## src/rtl/shift_issue.sv

```systemverilog
// Two-stage shift issue pipeline: decodes R-type shifts, drives an external barrel shifter
// from S1 and registers the result in S2. Define SHIFT_ISSUE_STATS_EN to add perf_count.
module shift_issue #(
  parameter bit RD_ZERO_SUPPRESS = 1'b1
) (
  input  logic        clk,
  input  logic        clrn,
  input  logic        flush,
  input  logic        in_valid,
  output logic        in_ready,
  input  logic [5:0]  in_funct,
  input  logic [4:0]  in_shamt,
  input  logic [31:0] in_rs,
  input  logic [31:0] in_rt,
  input  logic [4:0]  in_rd,
  output logic [31:0] sh_d,
  output logic [4:0]  sh_sa,
  output logic        sh_right,
  output logic        sh_arith,
  input  logic [31:0] sh_result,
  output logic        out_valid,
  input  logic        out_ready,
  output logic [31:0] out_data,
  output logic [4:0]  out_rd,
  output logic        out_wreg,
  output logic        out_illegal
`ifdef SHIFT_ISSUE_STATS_EN
  ,
  output logic [31:0] perf_count
`endif
);

  localparam logic [5:0] FnSll  = 6'b000000;
  localparam logic [5:0] FnSrl  = 6'b000010;
  localparam logic [5:0] FnSra  = 6'b000011;
  localparam logic [5:0] FnSllv = 6'b000100;
  localparam logic [5:0] FnSrlv = 6'b000110;
  localparam logic [5:0] FnSrav = 6'b000111;

  // Decode
  logic       dec_legal;
  logic       dec_var;
  logic       dec_right;
  logic       dec_arith;
  logic [4:0] dec_sa;
  logic       dec_wreg;

  always_comb begin
    dec_legal = 1'b1;
    dec_var   = 1'b0;
    dec_right = 1'b0;
    dec_arith = 1'b0;
    case (in_funct)
      FnSll:  ;
      FnSrl:  dec_right = 1'b1;
      FnSra:  begin
        dec_right = 1'b1;
        dec_arith = 1'b1;
      end
      FnSllv: dec_var = 1'b1;
      FnSrlv: begin
        dec_var   = 1'b1;
        dec_right = 1'b1;
      end
      FnSrav: begin
        dec_var   = 1'b1;
        dec_right = 1'b1;
        dec_arith = 1'b1;
      end
      default: dec_legal = 1'b0;
    endcase
  end

  assign dec_sa   = dec_var ? in_rs[4:0] : in_shamt;
  assign dec_wreg = dec_legal && !(RD_ZERO_SUPPRESS && (in_rd == 5'd0));

  // Only the low five bits of rs carry a shift amount.
  logic unused_rs;
  assign unused_rs = ^in_rs[31:5];

  // Handshake
  logic s1_valid_q, s1_valid_d;
  logic s2_valid_q, s2_valid_d;
  logic s1_adv;
  logic in_xfer;
  logic s2_xfer;
  logic retire;

  assign s1_adv   = !s2_valid_q || out_ready;
  assign in_ready = !s1_valid_q || s1_adv;
  assign in_xfer  = in_valid && in_ready;
  assign s2_xfer  = s1_valid_q && s1_adv;
  assign retire   = s2_valid_q && out_ready;

  // flush wins over any transfer happening in the same cycle.
  always_comb begin
    s1_valid_d = s1_valid_q;
    s2_valid_d = s2_valid_q;
    if (flush) begin
      s1_valid_d = 1'b0;
      s2_valid_d = 1'b0;
    end else begin
      if (in_ready) s1_valid_d = in_valid;
      if (s1_adv)   s2_valid_d = s1_valid_q;
    end
  end

  always_ff @(posedge clk or negedge clrn) begin
    if (!clrn) begin
      s1_valid_q <= 1'b0;
      s2_valid_q <= 1'b0;
    end else begin
      s1_valid_q <= s1_valid_d;
      s2_valid_q <= s2_valid_d;
    end
  end

  // S1: decoded operation, feeds the shifter directly
  logic [31:0] s1_d_q;
  logic [4:0]  s1_sa_q;
  logic        s1_right_q;
  logic        s1_arith_q;
  logic [4:0]  s1_rd_q;
  logic        s1_wreg_q;
  logic        s1_illegal_q;

  always_ff @(posedge clk or negedge clrn) begin
    if (!clrn) begin
      s1_d_q       <= '0;
      s1_sa_q      <= '0;
      s1_right_q   <= 1'b0;
      s1_arith_q   <= 1'b0;
      s1_rd_q      <= '0;
      s1_wreg_q    <= 1'b0;
      s1_illegal_q <= 1'b0;
    end else if (in_xfer && !flush) begin
      s1_d_q       <= in_rt;
      s1_sa_q      <= dec_sa;
      s1_right_q   <= dec_right;
      s1_arith_q   <= dec_arith;
      s1_rd_q      <= in_rd;
      s1_wreg_q    <= dec_wreg;
      s1_illegal_q <= !dec_legal;
    end
  end

  assign sh_d     = s1_d_q;
  assign sh_sa    = s1_sa_q;
  assign sh_right = s1_right_q;
  assign sh_arith = s1_arith_q;

  // S2: registered result, held while the consumer stalls
  logic [31:0] out_data_q;
  logic [4:0]  out_rd_q;
  logic        out_wreg_q;
  logic        out_illegal_q;

  always_ff @(posedge clk or negedge clrn) begin
    if (!clrn) begin
      out_data_q    <= '0;
      out_rd_q      <= '0;
      out_wreg_q    <= 1'b0;
      out_illegal_q <= 1'b0;
    end else if (s2_xfer && !flush) begin
      out_data_q    <= s1_illegal_q ? 32'd0 : sh_result;
      out_rd_q      <= s1_rd_q;
      out_wreg_q    <= s1_wreg_q;
      out_illegal_q <= s1_illegal_q;
    end
  end

  assign out_valid   = s2_valid_q;
  assign out_data    = out_data_q;
  assign out_rd      = out_rd_q;
  assign out_wreg    = out_wreg_q;
  assign out_illegal = out_illegal_q;

`ifdef SHIFT_ISSUE_STATS_EN
  // Saturating count of legal retirements; flush does not touch it.
  logic [31:0] perf_q;

  always_ff @(posedge clk or negedge clrn) begin
    if (!clrn) begin
      perf_q <= '0;
    end else if (retire && !out_illegal_q && (perf_q != 32'hFFFF_FFFF)) begin
      perf_q <= perf_q + 32'd1;
    end
  end

  assign perf_count = perf_q;
`else
  logic unused_retire;
  assign unused_retire = retire;
`endif

endmodule
```

## config.mk

```make
export PLATFORM = asap7
export DESIGN_NAME = shift_issue
export DESIGN_NICKNAME = d
export VERILOG_FILES = /design/src/rtl/shift_issue.sv
export SDC_FILE = /design/constraint.sdc
export NUM_CORES = 1
export LEC_CHECK = 0
export ABC_CLOCK_PERIOD_IN_PS = 360
export CAP_MARGIN = 25
export CORE_MARGIN = 1
export CORE_UTILIZATION = 30
export CORNER = TC
export DETAILED_ROUTE_END_ITERATION = 10
export DONT_BUFFER_PORTS = 1
export GPL_TIMING_DRIVEN = 0
export PLACE_DENSITY = 0.45
export SYNTH_ARGS = -nofsm -noshare
export SYNTH_HDL_FRONTEND = slang
export SYNTH_SLANG_ARGS = --single-unit
```

## constraint.sdc

```tcl
# times in ps, capacitances in fF
create_clock -name clk -period 360 [get_ports clk]
set_input_delay 18 -clock clk [delete_from_list [all_inputs] [get_ports clk]]
set_output_delay 18 -clock clk [all_outputs]
set_load 1 [all_outputs]
```

# After elaboration in Yosys (flattened, before gate mapping)
# Cells that the tools add are included.
dict set report op_classes {
  addsub 0
  n_mul 0
  n_div 0
  order_cmp 0
  eq_ne 5
  shifts 0
  muxes 10
  bitwise_logic 0
  reduce_logical 20
}
# operator count
set ops {}
lappend ops {{$mux W32} 1}
lappend ops {{$eq A6 B3 Y1 const B} 3}
lappend ops {{$eq A6 B2 Y1 const B} 2}
lappend ops {{$mux W1} 8}
lappend ops {{$logic_not A6 Y1} 1}
lappend ops {{$reduce_or A6 Y1} 1}
lappend ops {{$logic_and A1 B1 Y1} 5}
lappend ops {{$logic_not A1 Y1} 5}
lappend ops {{$logic_not A5 Y1} 1}
lappend ops {{$mux W5} 1}
lappend ops {{$reduce_bool A2 Y1} 2}
lappend ops {{$reduce_or A4 Y1} 1}
lappend ops {{$reduce_or A3 Y1} 1}
lappend ops {{$logic_or A1 B1 Y1} 2}
lappend ops {{$reduce_or A2 Y1} 1}
dict set report totals {
  regBits 87
  latchBits 0
  mem_bits_rw 0
  rom_bits 0
  input_bits 117
  out_inout_bits 80
  elab_cells 48
  mem_count 0
}

# Logic depth before layout (Yosys ltp)
# Gate-level depths: netlist of the first run.
dict set report depth {
  word_depth 5
  ltp_mapped 6
  depth_no_buf 4
}

# Least setup slack after synthesis of the first run
# OpenSTA, ideal clock, no wires.
dict set report synth_timing {
  path_kind {reg-to-reg}
  start {reg s2_valid_q, in the netlist out_valid}
  end {reg s1_illegal_q}
  setup_time_ps 23.8
  arrival_ps 220.4
  required_time_ps 336.2
  slack_ps 115.9
  stages_incl_launch_ff 7
  path_buffers 2
  period_less_slack_ps 244.1
  cell_sequence {DFFASRHQNx1 > OR3x1 > BUFx6f > AND3x2 > BUFx3 > OA211x2 > AOI21x1}
}
dict set report synth_between {
  elab_chain_cells 5
}
# element line
set synth_rtl {}
lappend synth_rtl {{start: declaration} 83} ;# logic s2_valid_q, s2_valid_d;
lappend synth_rtl {{start signal: assignment} 114} ;# s2_valid_q <= s2_valid_d;
lappend synth_rtl {{$logic_not A1 Y1} 89} ;# assign s1_adv = !s2_valid_q || out_ready;
lappend synth_rtl {{$logic_or A1 B1 Y1} 89}
lappend synth_rtl {{$logic_or A1 B1 Y1} 90} ;# assign in_ready = !s1_valid_q || s1_adv;
lappend synth_rtl {{net in_ready} 10} ;# output logic in_ready,
lappend synth_rtl {{$logic_and A1 B1 Y1} 91} ;# assign in_xfer = in_valid && in_ready;
lappend synth_rtl {{$logic_and A1 B1 Y1} 136} ;# end else if (in_xfer && !flush) begin
lappend synth_rtl {{end signal: assignment} 143} ;# s1_illegal_q <= !dec_legal;
lappend synth_rtl {{end: declaration} 125} ;# logic s1_illegal_q;
# The timed path passes the listed nets, and every way through them passes these cells.
# A chain may end at the register's enable or synchronous reset.

# Final worst setup path of the first run
# Same ends and word-level chain as after synthesis.

==> results of run 1 <==
==> per-layer routing <==
| metal | vias up | GRT usage | routed length [um] |
|---|---|---|---|
| M2 | 2487 | 0.149 | 554 |
| M1 | 1803 | - | - |
| M5 | 0 | 0.0283 | 71 |
| M3 | 324 | 0.115 | 641 |
| M4 | 83 | 0.0431 | 194 |
| M7 | - | 0 | 0 |
| M6 | 0 | 0 | 0 |
==> registers in the layout, summed over array words and instances, names as in the netlist, 5 cells and up <==
signal,cells
out_data,32
out_rd,5
s1_rd_q,5
sh_d,32
sh_sa,5
==> how the worst max path moves through the flow <==
stage	from	cells after the start	slack, ps	to
2_1_floorplan	out_valid$_DFFE_PN0P_	6	116	s1_illegal_q$_DFFE_PN0P_
3_3_place_gp	out_valid$_DFFE_PN0P_	6	95	s1_illegal_q$_DFFE_PN0P_
3_5_place_dp	out_valid$_DFFE_PN0P_	6	95	s1_illegal_q$_DFFE_PN0P_
4_1_cts	s1_valid_q$_DFFE_PN0P_	8	87	out_data[12]$_DFFE_PN0P_
5_1_grt	out_valid$_DFFE_PN0P_	8	52	s1_illegal_q$_DFFE_PN0P_
6_report	out_valid$_DFFE_PN0P_	8	62	s1_illegal_q$_DFFE_PN0P_
==> logic make-up after synthesis <==
kind of cell / count (synthesis)
AOI/OAI and AO/OA: 97
and+or+nand+nor: 91
other: 1
buffers and inverters: 107
DFF: 87
==> stage by stage <==
step           total power [mW]  hold slack [ps]   util  area [um2]
6_report                  0.589             4.26  0.451        82.8
5_1_grt                   0.612           -0.377  0.451        82.8
4_1_cts                   0.561            -35.0  0.398        73.2
3_5_place_dp              0.356            -1.06  0.341        62.6
3_3_place_gp              0.356            -1.16  0.341        62.6
2_1_floorplan             0.343            -3.16      -        59.6
==> report_power, final <==
group / switching (mW) / internal [mW] / leakage, nW
registers: 0.0108 / 0.246 / 14.1
logic: 0.0736 / 0.0775 / 46.9
clock network: 0.0973 / 0.0828 / 2.15
==> synth_stat cells (all sizes together) <==
master,number
BUF,22
OA211,4
TIEHI,1
AO211,1
NAND2,7
NOR3,1
OR3,3
OR5,1
AND2,37
AND3,34
OA22,5
NAND3,1
DFFASRHQN,87
AOI21,2
AO21,76
INV,85
OA21,8
AO22,1
NOR2,7
==> tightest hold or removal path, stage by stage <==
cell                delay [ps]
BUFx2_ASAP7_75t_R           15
AND2x2_ASAP7_75t_R          18
BUFx2_ASAP7_75t_R           17
AO21x1_ASAP7_75t_R          18
==> layout make-up <==
cell class	instances	area (um2)
multi-input cells	188	17.4
well taps	100	2.92
clock inverters	2	0.146
plain buffers	22	1.74
inverters	85	3.72
fillers	989	101
clock buffers	14	1.62
tie cells	87	3.81
flip-flops and latches	87	33.0
repair buffers	251	18.5
==> what timing repair did <==
item / CTS / global route
hold buffers: 119 / 132
hold endpoints to repair: 167 / 51
setup buffers: 0 / 0
==> results.sh, run 1 <==
export IMPL_drt_pre_antenna_iters=3
export IMPL_wl_um=1460
export IMPL_first_iter_violations=123
export IMPL_irDropWorstVdd_mv=1.69
export IMPL_worstSetupStartpointType="flip-flop"
export IMPL_first_global_vias=3932
export IMPL_report_final_hold_viol_count=0
export IMPL_reg2regPathDepth=8
export IMPL_critPathMostFrequentCell="BUFx2_ASAP7_75t_R"
export IMPL_vias=4697
export IMPL_reg2reg_slack_ps=62
export IMPL_syn_area_um2=55.9
export IMPL_crit_chain="OR3x1, BUFx6f, AND3x2, BUFx3, OA211x2, BUFx2, AOI21x1, BUFx2"
export IMPL_final_setup_tns_ps=0
export IMPL_design_die_area_um2=245
export IMPL_post_route_worst_setup_slack_ps=62.4
export IMPL_clock_tree_buffer_depth=2
export IMPL_final_wtd_congestion=0.551
export IMPL_critical_path_buf_inv_count=4
export IMPL_yosys_warnings=1
export IMPL_synth_top_area_cell="DFFASRHQNx1_ASAP7_75t_R"
export IMPL_slowest_cp_cell="DFFASRHQNx1_ASAP7_75t_R"
export IMPL_stdcell_count=836
export IMPL_number_of_nets_with_antenna_violations_after_detailed_routing=0
export IMPL_reg2reg_from="out_valid$_DFFE_PN0P_"
export IMPL_worstPathArrival_ps=349
export IMPL_synth_comb_area_leader="compound AO/OA/AOI/OAI gates"
export IMPL_area_of_the_core_um2=184
export IMPL_ioPinCount=197
export IMPL_finalMaxSlewViolations=0
export IMPL_n_antenna_cell=0
export IMPL_hold_start="in_rt[0]"
export IMPL_cts_buffer_count=9
export IMPL_r2r_end="s1_illegal_q$_DFFE_PN0P_"
export IMPL_power_density_nw_per_um2=7110
export IMPL_synth_compound_area_share=0.166
export IMPL_cts_root_buffer="BUFx4_ASAP7_75t_R"
export IMPL_dp_cells=569
export IMPL_period_utilization_post_route=0.827
export IMPL_routed_wire_length_per_instance_um=1.75
export IMPL_worst_case_hold_path_end_point="sh_d[0]$_DFFE_PN0P_"
export IMPL_cts_num_sinks=87
export IMPL_detail_route_drc_violations=0
export IMPL_core_rowCount=50
export IMPL_rsz0062_at_grt="no"
export IMPL_min_period_ps=298
export IMPL_fraction_of_the_mapped_netlist_area_in_adder_cells=0
export IMPL_grt_ovfl_total=0
export IMPL_required_ps=411
export IMPL_synth_simple_gate_area_frac=0.146
export IMPL_total_leakage_power_nw=63.2
export IMPL_place_worst_setup_slack_ps=94.8
export IMPL_setup_viol=0
export IMPL_synth_xor_area_frac=0
export IMPL_worst_pin_slew_ps=184
export IMPL_ys_seq_area_frac=0.590
export IMPL_tritoncts_clock_tree="built"
export IMPL_syn_area_per_cell_um2=0.146
export IMPL_final_common_cell="BUFx2_ASAP7_75t_R"
export IMPL_skew_ps=3.62
export IMPL_syn_to_final_growth_pct=48.2
export IMPL_synth_distinct_cells=22
export IMPL_worstHoldPathCells=4
export IMPL_clock_fmax_mhz=3360
export IMPL_synthCells=383
export IMPL_maxCapViolations=0
export IMPL_cp_top_family="buffers and inverters"
export IMPL_clk_pin_slew_ps=26
export IMPL_slowest_delay_ps=76
export IMPL_worst_skew_pair_late_latency_ps=64
export IMPL_largest_net_degree_at_the_start_of_global_routing=88
export IMPL_crit_path_end_kind="flip-flop"
export IMPL_synth_seq_cells=87
export IMPL_timing_max_slew_rel_slack=0.424
export IMPL_dpl_hpwl_um=955
export IMPL_globalRouteTotalUtil=0.0672
export IMPL_final_cell_mix="BUFx2_ASAP7_75t_R (268), DFFASRHQNx1_ASAP7_75t_R (87), TIEHIx1_ASAP7_75t_R (87), INVx1_ASAP7_75t_R (85), AO21x1_ASAP7_75t_R (76)"
export IMPL_die_width_um=15.6
export IMPL_hold_path_class="in -> reg"
export IMPL_timing_critical_path_fanout_max=10
export IMPL_clock_tree_htree_level_count=3
export IMPL_synth_area_top_cells="DFFASRHQNx1_ASAP7_75t_R (59%), AO21x1_ASAP7_75t_R (12%), INVx1_ASAP7_75t_R (6.7%)"
export IMPL_worst_setup_path_type="reg -> reg"
export IMPL_first_pass_grt_wire_length_um=2070
export IMPL_start_util=0.304
export IMPL_synth_top_cell_area_share=0.590
export IMPL_run_status="completed"
export IMPL_layout_drive_gt1_share=0.469
export IMPL_num_nets_final=848
export IMPL_count_of_input_and_output_buffers=0
export IMPL_drt_vias_per_instance=5.62
export IMPL_die_height_um=15.6
(Power assumes the default switching activity.)
==> run 2, diff against run 1 <==
- ABC_CLOCK_PERIOD_IN_PS: 360 -> 280
- clock period: 360 -> 280 ps (I/O delays scaled with it)
==> results.sh, run 2 (synthesized netlist as in run 1, its figures left out) <==
export IMPL_run_status="completed"
export IMPL_num_nets_final=857
export IMPL_crit_path_end_kind="flip-flop"
export IMPL_finalMaxSlewViolations=0
export IMPL_skew_ps=3.41
export IMPL_report_final_hold_viol_count=0
export IMPL_tritoncts_clock_tree="built"
export IMPL_cts_root_buffer="BUFx4_ASAP7_75t_R"
export IMPL_grt_ovfl_total=0
export IMPL_filler_cell_count=957
export IMPL_rsz0062_at_grt="yes"
export IMPL_worst_setup_path_type="reg -> reg"
export IMPL_routed_wl_m3_um=643
export IMPL_final_wtd_congestion=0.551
export IMPL_largest_net_degree_at_the_start_of_global_routing=88
export IMPL_start_util=0.304
export IMPL_syn_to_final_growth_pct=49.4
export IMPL_n_antenna_cell=0
export IMPL_worst_pin_slew_ps=141
export IMPL_count_of_input_and_output_buffers=0
export IMPL_worstSetupStartpointType="flip-flop"
export IMPL_die_height_um=15.6
export IMPL_final_common_cell="BUFx2_ASAP7_75t_R"
export IMPL_post_route_worst_setup_slack_ps=7.21
export IMPL_timing_critical_path_fanout_max=10
export IMPL_worstPathArrival_ps=321
export IMPL_maxCapViolations=0
export IMPL_hold_path_class="in -> reg"
export IMPL_timing_max_slew_rel_slack=0.559
export IMPL_period_utilization_post_route=0.974
export IMPL_detail_route_drc_violations=0
export IMPL_clk_pin_slew_ps=26
export IMPL_m2_length_um=566
export IMPL_drt_pre_antenna_iters=3
export IMPL_place_worst_setup_slack_ps=14.8
export IMPL_design_die_area_um2=245
export IMPL_clock_tree_htree_level_count=3
export IMPL_clock_tree_buffer_depth=2
export IMPL_ioPinCount=197
export IMPL_routed_wire_length_per_instance_um=1.74
export IMPL_clock_fmax_mhz=3670
export IMPL_total_leakage_power_nw=62.8
export IMPL_irDropWorstVdd_mv=2.17
export IMPL_dr_wl_m4_um=193
export IMPL_final_setup_tns_ps=0
export IMPL_cts_num_sinks=87
export IMPL_first_pass_grt_wire_length_um=2070
export IMPL_first_global_vias=3935
export IMPL_vias=4758
export IMPL_final_cell_mix="BUFx2_ASAP7_75t_R (277), DFFASRHQNx1_ASAP7_75t_R (87), TIEHIx1_ASAP7_75t_R (87), INVx1_ASAP7_75t_R (85), AO21x1_ASAP7_75t_R (76)"
export IMPL_globalRouteTotalUtil=0.0673
export IMPL_drt_vias_per_instance=5.63
export IMPL_area_of_the_core_um2=184
export IMPL_dpl_hpwl_um=955
export IMPL_required_ps=328
export IMPL_number_of_nets_with_antenna_violations_after_detailed_routing=0
export IMPL_setup_viol=0
export IMPL_die_width_um=15.6
export IMPL_min_period_ps=273
export IMPL_cts_buffer_count=9
export IMPL_core_rowCount=50
export IMPL_power_density_nw_per_um2=8930
export IMPL_worst_skew_pair_late_latency_ps=64
export IMPL_first_iter_violations=85
export IMPL_layout_drive_gt1_share=0.475
export IMPL_wl_um=1470
## run 2: layer usage
layer | share of wire | GRT usage
M7 | 0 | 0
M6 | 0 | 0
M5 | 0.047 | 0.0283
M4 | 0.13 | 0.0431
M3 | 0.44 | 0.115
M2 | 0.38 | 0.149
## run 2: critical path, cell delays in order (launching register included)
cell and delay (ps):
DFFASRHQNx1_ASAP7_75t_R 67, INVx1_ASAP7_75t_R 17, OA211x2_ASAP7_75t_R 28, BUFx3_ASAP7_75t_R 27, BUFx2_ASAP7_75t_R 36, AND3x1_ASAP7_75t_R 28, BUFx2_ASAP7_75t_R 18, AO21x1_ASAP7_75t_R 15
BUFx2_ASAP7_75t_R 18
## run 2: metrics by stage
stage               area, um2  power [mW]  hold WS (ps)  utilization  cells
finish                   83.5       0.745          4.32        0.454    845
global route             83.5       0.776       0.00568        0.454    845
CTS                      73.3       0.721         -39.0        0.399    705
detailed placement       62.6       0.458         -5.06        0.341    569
global placement         62.6       0.457         -5.16        0.341    569
floorplan                59.6       0.441         -7.16            -    469
## run 2: what timing repair did
item / CTS / global route
hold buffers: 120 / 140
endpoints found under the setup margin: 0 / 16
setup buffers: 0 / 0
endpoints found under the hold margin: 167 / 46
## run 2: final timing paths
| check | start | end | slack, ps | cells past startpoint |
|---|---|---|---|---|
| worst max-delay path | s1_valid_q$_DFFE_PN0P_ | out_data[18]$_DFFE_PN0P_ | 7 | 8 |
| worst min-delay path | flush | out_valid$_DFFE_PN0P_ | 4 | 4 |
| worst max register to register | s1_valid_q$_DFFE_PN0P_ | out_data[18]$_DFFE_PN0P_ | 7 | 8 |
| worst min register to register | s1_rd_q[0]$_DFFE_PN0P_ | out_rd[0]$_DFFE_PN0P_ | 69 | 2 |
| max in group asynchronous | clrn | sh_d[11]$_DFFE_PN0P_ | 224 | 4 |
| min in group asynchronous | clrn | out_data[25]$_DFFE_PN0P_ | 12 | 4 |
## run 2: cell type report
cell class                 instances  area (um2)  area share
clock buffer                      14        1.62      0.0194
timing repair buffer             260        19.2       0.229
clock inverter                     2       0.146     0.00175
inverter                          85        3.72      0.0445
multi-input combinational        188        17.4       0.209
tie                               87        3.81      0.0456
sequential                        87        33.0       0.395
buffer                            22        1.74      0.0208
tap                              100        2.92      0.0349
## run 2: power breakdown
part	internal (mW)	total [mW]	switching (mW)	leakage (nW)
logic	0.0917	0.184	0.0920	46.5
registers	0.317	0.331	0.0139	14.1
clock network	0.106	0.231	0.124	2.15
==> run 3, diff against run 2 <==
- REMOVE_ABC_BUFFERS: unset -> 1
==> results.sh, run 3 (synthesized netlist as in run 1, its figures left out) <==
export IMPL_run_status="finished with violations"
export IMPL_violations="hold timing"
export IMPL_start_util=0.304
export IMPL_p_comb_frac=0.240
export IMPL_post_cts_setup_buffers=0
export IMPL_power_clock_fraction=0.328
export IMPL_clock_tree_buffer_depth=2
export IMPL_setup_viol=0
export IMPL_final_wtd_congestion=0.535
export IMPL_globalRoutem4Util=0.0386
export IMPL_detail_route_drc_violations=0
export IMPL_filler_cell_count=902
export IMPL_crit_chain="OR3x2, NAND3x1, AO21x1"
export IMPL_number_of_nets_with_antenna_violations_after_detailed_routing=0
export IMPL_n_antenna_cell=0
export IMPL_layout_drive_gt1_share=0.455
export IMPL_design_die_area_um2=245
export IMPL_clock_fmax_mhz=3570
export IMPL_timing_max_slew_rel_slack=0.174
export IMPL_worst_pin_slew_ps=264
export IMPL_first_global_vias=3949
export IMPL_core_rowCount=50
export IMPL_maxCapViolations=0
export IMPL_clock_tree_htree_level_count=3
export IMPL_grt_busiest_layer="M2"
export IMPL_irDropWorstVdd_mv=2.87
export IMPL_hold_start="in_valid"
export IMPL_stdcell_count=814
export IMPL_timing_critical_path_fanout_max=20
export IMPL_period_utilization_post_route=1.00
export IMPL_worst_skew_pair_late_latency_ps=64
export IMPL_finalMaxSlewViolations=0
export IMPL_hold_path_class="in -> reg"
export IMPL_startpoint_of_the_worst_setup_timing_path="out_valid$_DFFE_PN0P_"
export IMPL_cts_num_sinks=87
export IMPL_critical_path_buf_inv_count=0
export IMPL_globalRouteTotalUtil=0.0643
export IMPL_largest_net_degree_at_the_start_of_global_routing=88
export IMPL_worstSetupStartpointType="flip-flop"
export IMPL_power_share_sequential=0.433
export IMPL_dpl_hpwl_um=827
export IMPL_dp_cells=547
export IMPL_report_final_hold_viol_count=18
export IMPL_cp_top_family="simple AND/OR/NAND/NOR gates"
export IMPL_worstPathArrival_ps=327
export IMPL_slowest_delay_ps=84
export IMPL_ioPinCount=197
export IMPL_skew_ps=3.54
export IMPL_drt_pre_antenna_iters=3
export IMPL_routed_wire_length_per_instance_um=1.86
export IMPL_final_cell_mix="BUFx2_ASAP7_75t_R (248), DFFASRHQNx1_ASAP7_75t_R (87), TIEHIx1_ASAP7_75t_R (87), INVx1_ASAP7_75t_R (85), AO21x1_ASAP7_75t_R (76)"
export IMPL_power_share_switching=0.301
export IMPL_total_leakage_power_nw=55.9
export IMPL_drt_vias_per_instance=5.87
export IMPL_slowest_cp_cell="NAND3x1_ASAP7_75t_R"
export IMPL_die_width_um=15.6
export IMPL_min_period_ps=280
export IMPL_die_height_um=15.6
export IMPL_use_m3=0.112
export IMPL_internal_power_of_the_cells_uw=539
export IMPL_syn_to_final_growth_pct=46.3
export IMPL_final_core_util=0.445
export IMPL_power_density_nw_per_um2=9420
export IMPL_grtUsagem2=0.138
export IMPL_whs_ps=-14.6
export IMPL_count_of_input_and_output_buffers=0
export IMPL_vias=4782
export IMPL_cts_root_buffer="BUFx4_ASAP7_75t_R"
export IMPL_cts_buffer_count=9
export IMPL_grt_ovfl_total=0
export IMPL_crit_path_end_kind="flip-flop"
export IMPL_worst_setup_path_type="reg -> reg"
export IMPL_total_switching_power_uw=232
export IMPL_first_pass_grt_wire_length_um=1980
export IMPL_tritoncts_clock_tree="built"
export IMPL_rsz0062_at_grt="yes"
export IMPL_clk_pin_slew_ps=26
export IMPL_final_common_cell="BUFx2_ASAP7_75t_R"
export IMPL_reg2reg_from="out_valid$_DFFE_PN0P_"
export IMPL_required_ps=327
export IMPL_num_nets_final=826
export IMPL_first_iter_violations=132
export IMPL_area_of_the_core_um2=184
export IMPL_wl_um=1520
[run 3: area by class of cell]
| cell class | instances | area, um2 | area share |
|---|---|---|---|
| Clock buffer | 15 | 1.92 | 0.0235 |
| Clock inverter | 1 | 0.0729 | 0.000892 |
| Inverter | 85 | 3.72 | 0.0455 |
| Multi-Input combinational cell | 190 | 18.0 | 0.220 |
| Timing Repair Buffer | 249 | 18.4 | 0.225 |
| Tie cell | 87 | 3.81 | 0.0465 |
| Tap cell | 100 | 2.92 | 0.0357 |
| Sequential cell | 87 | 33.0 | 0.403 |
[run 3: through the flow]
step | setup slack, ps | power [mW] | setup TNS [ps] | area (um2)
6_report | 0.0453 | 0.770 | 0 | 81.8
2_1_floorplan | -24.7 | 0.436 | -412 | 57.9
4_1_cts | -10.0 | 0.741 | -30.4 | 71.5
5_1_grt | -8.23 | 0.801 | -209 | 81.8
3_3_place_gp | -73.8 | 0.452 | -2435 | 60.8
3_5_place_dp | -74.7 | 0.453 | -2467 | 60.8
[run 3: power by group through the flow]
stage / combinational (mW) / sequential, mW / clock, mW
after global routing: 0.197 / 0.336 / 0.269
after global placement: 0.111 / 0.342 / 0
after detailed placement: 0.111 / 0.342 / 0
after floorplan: 0.0964 / 0.340 / 0
after CTS: 0.149 / 0.333 / 0.259
final: 0.185 / 0.333 / 0.252
[run 3: worst reg2reg max path, delay by kind of cell (launching register included)]
family,cells,stage delay [ps]
flops,1,75
compound gates,1,42
simple gates,2,146
[run 3: routing by layer]
metal,wire (um),up-vias
M1,-,1762
M6,0,0
M5,94,0
M4,216,87
M2,526,2560
M7,0,-
M3,681,373
[run 3: path summary, 6_finish.rpt]
check	end	slack, ps	cells after the start
setup / recovery	sh_d[7]$_DFFE_PN0P_	0.05	3
hold reg to reg	out_rd[4]$_DFFE_PN0P_	67	2
min in group asynchronous	out_data[4]$_DFFE_PN0P_	9	4
hold / removal	sh_arith$_DFFE_PN0P_	-15	2
max in group asynchronous	sh_d[16]$_DFFE_PN0P_	223	4
setup reg to reg	sh_d[7]$_DFFE_PN0P_	0.05	3
[run 3: timing repair]
action / in CTS / in global routing
hold endpoints to repair: 167 / 76
pin swaps: 3 / 1
setup endpoints to repair: 46 / 59
gates cloned: 0 / 2
hold buffers: 113 / 136
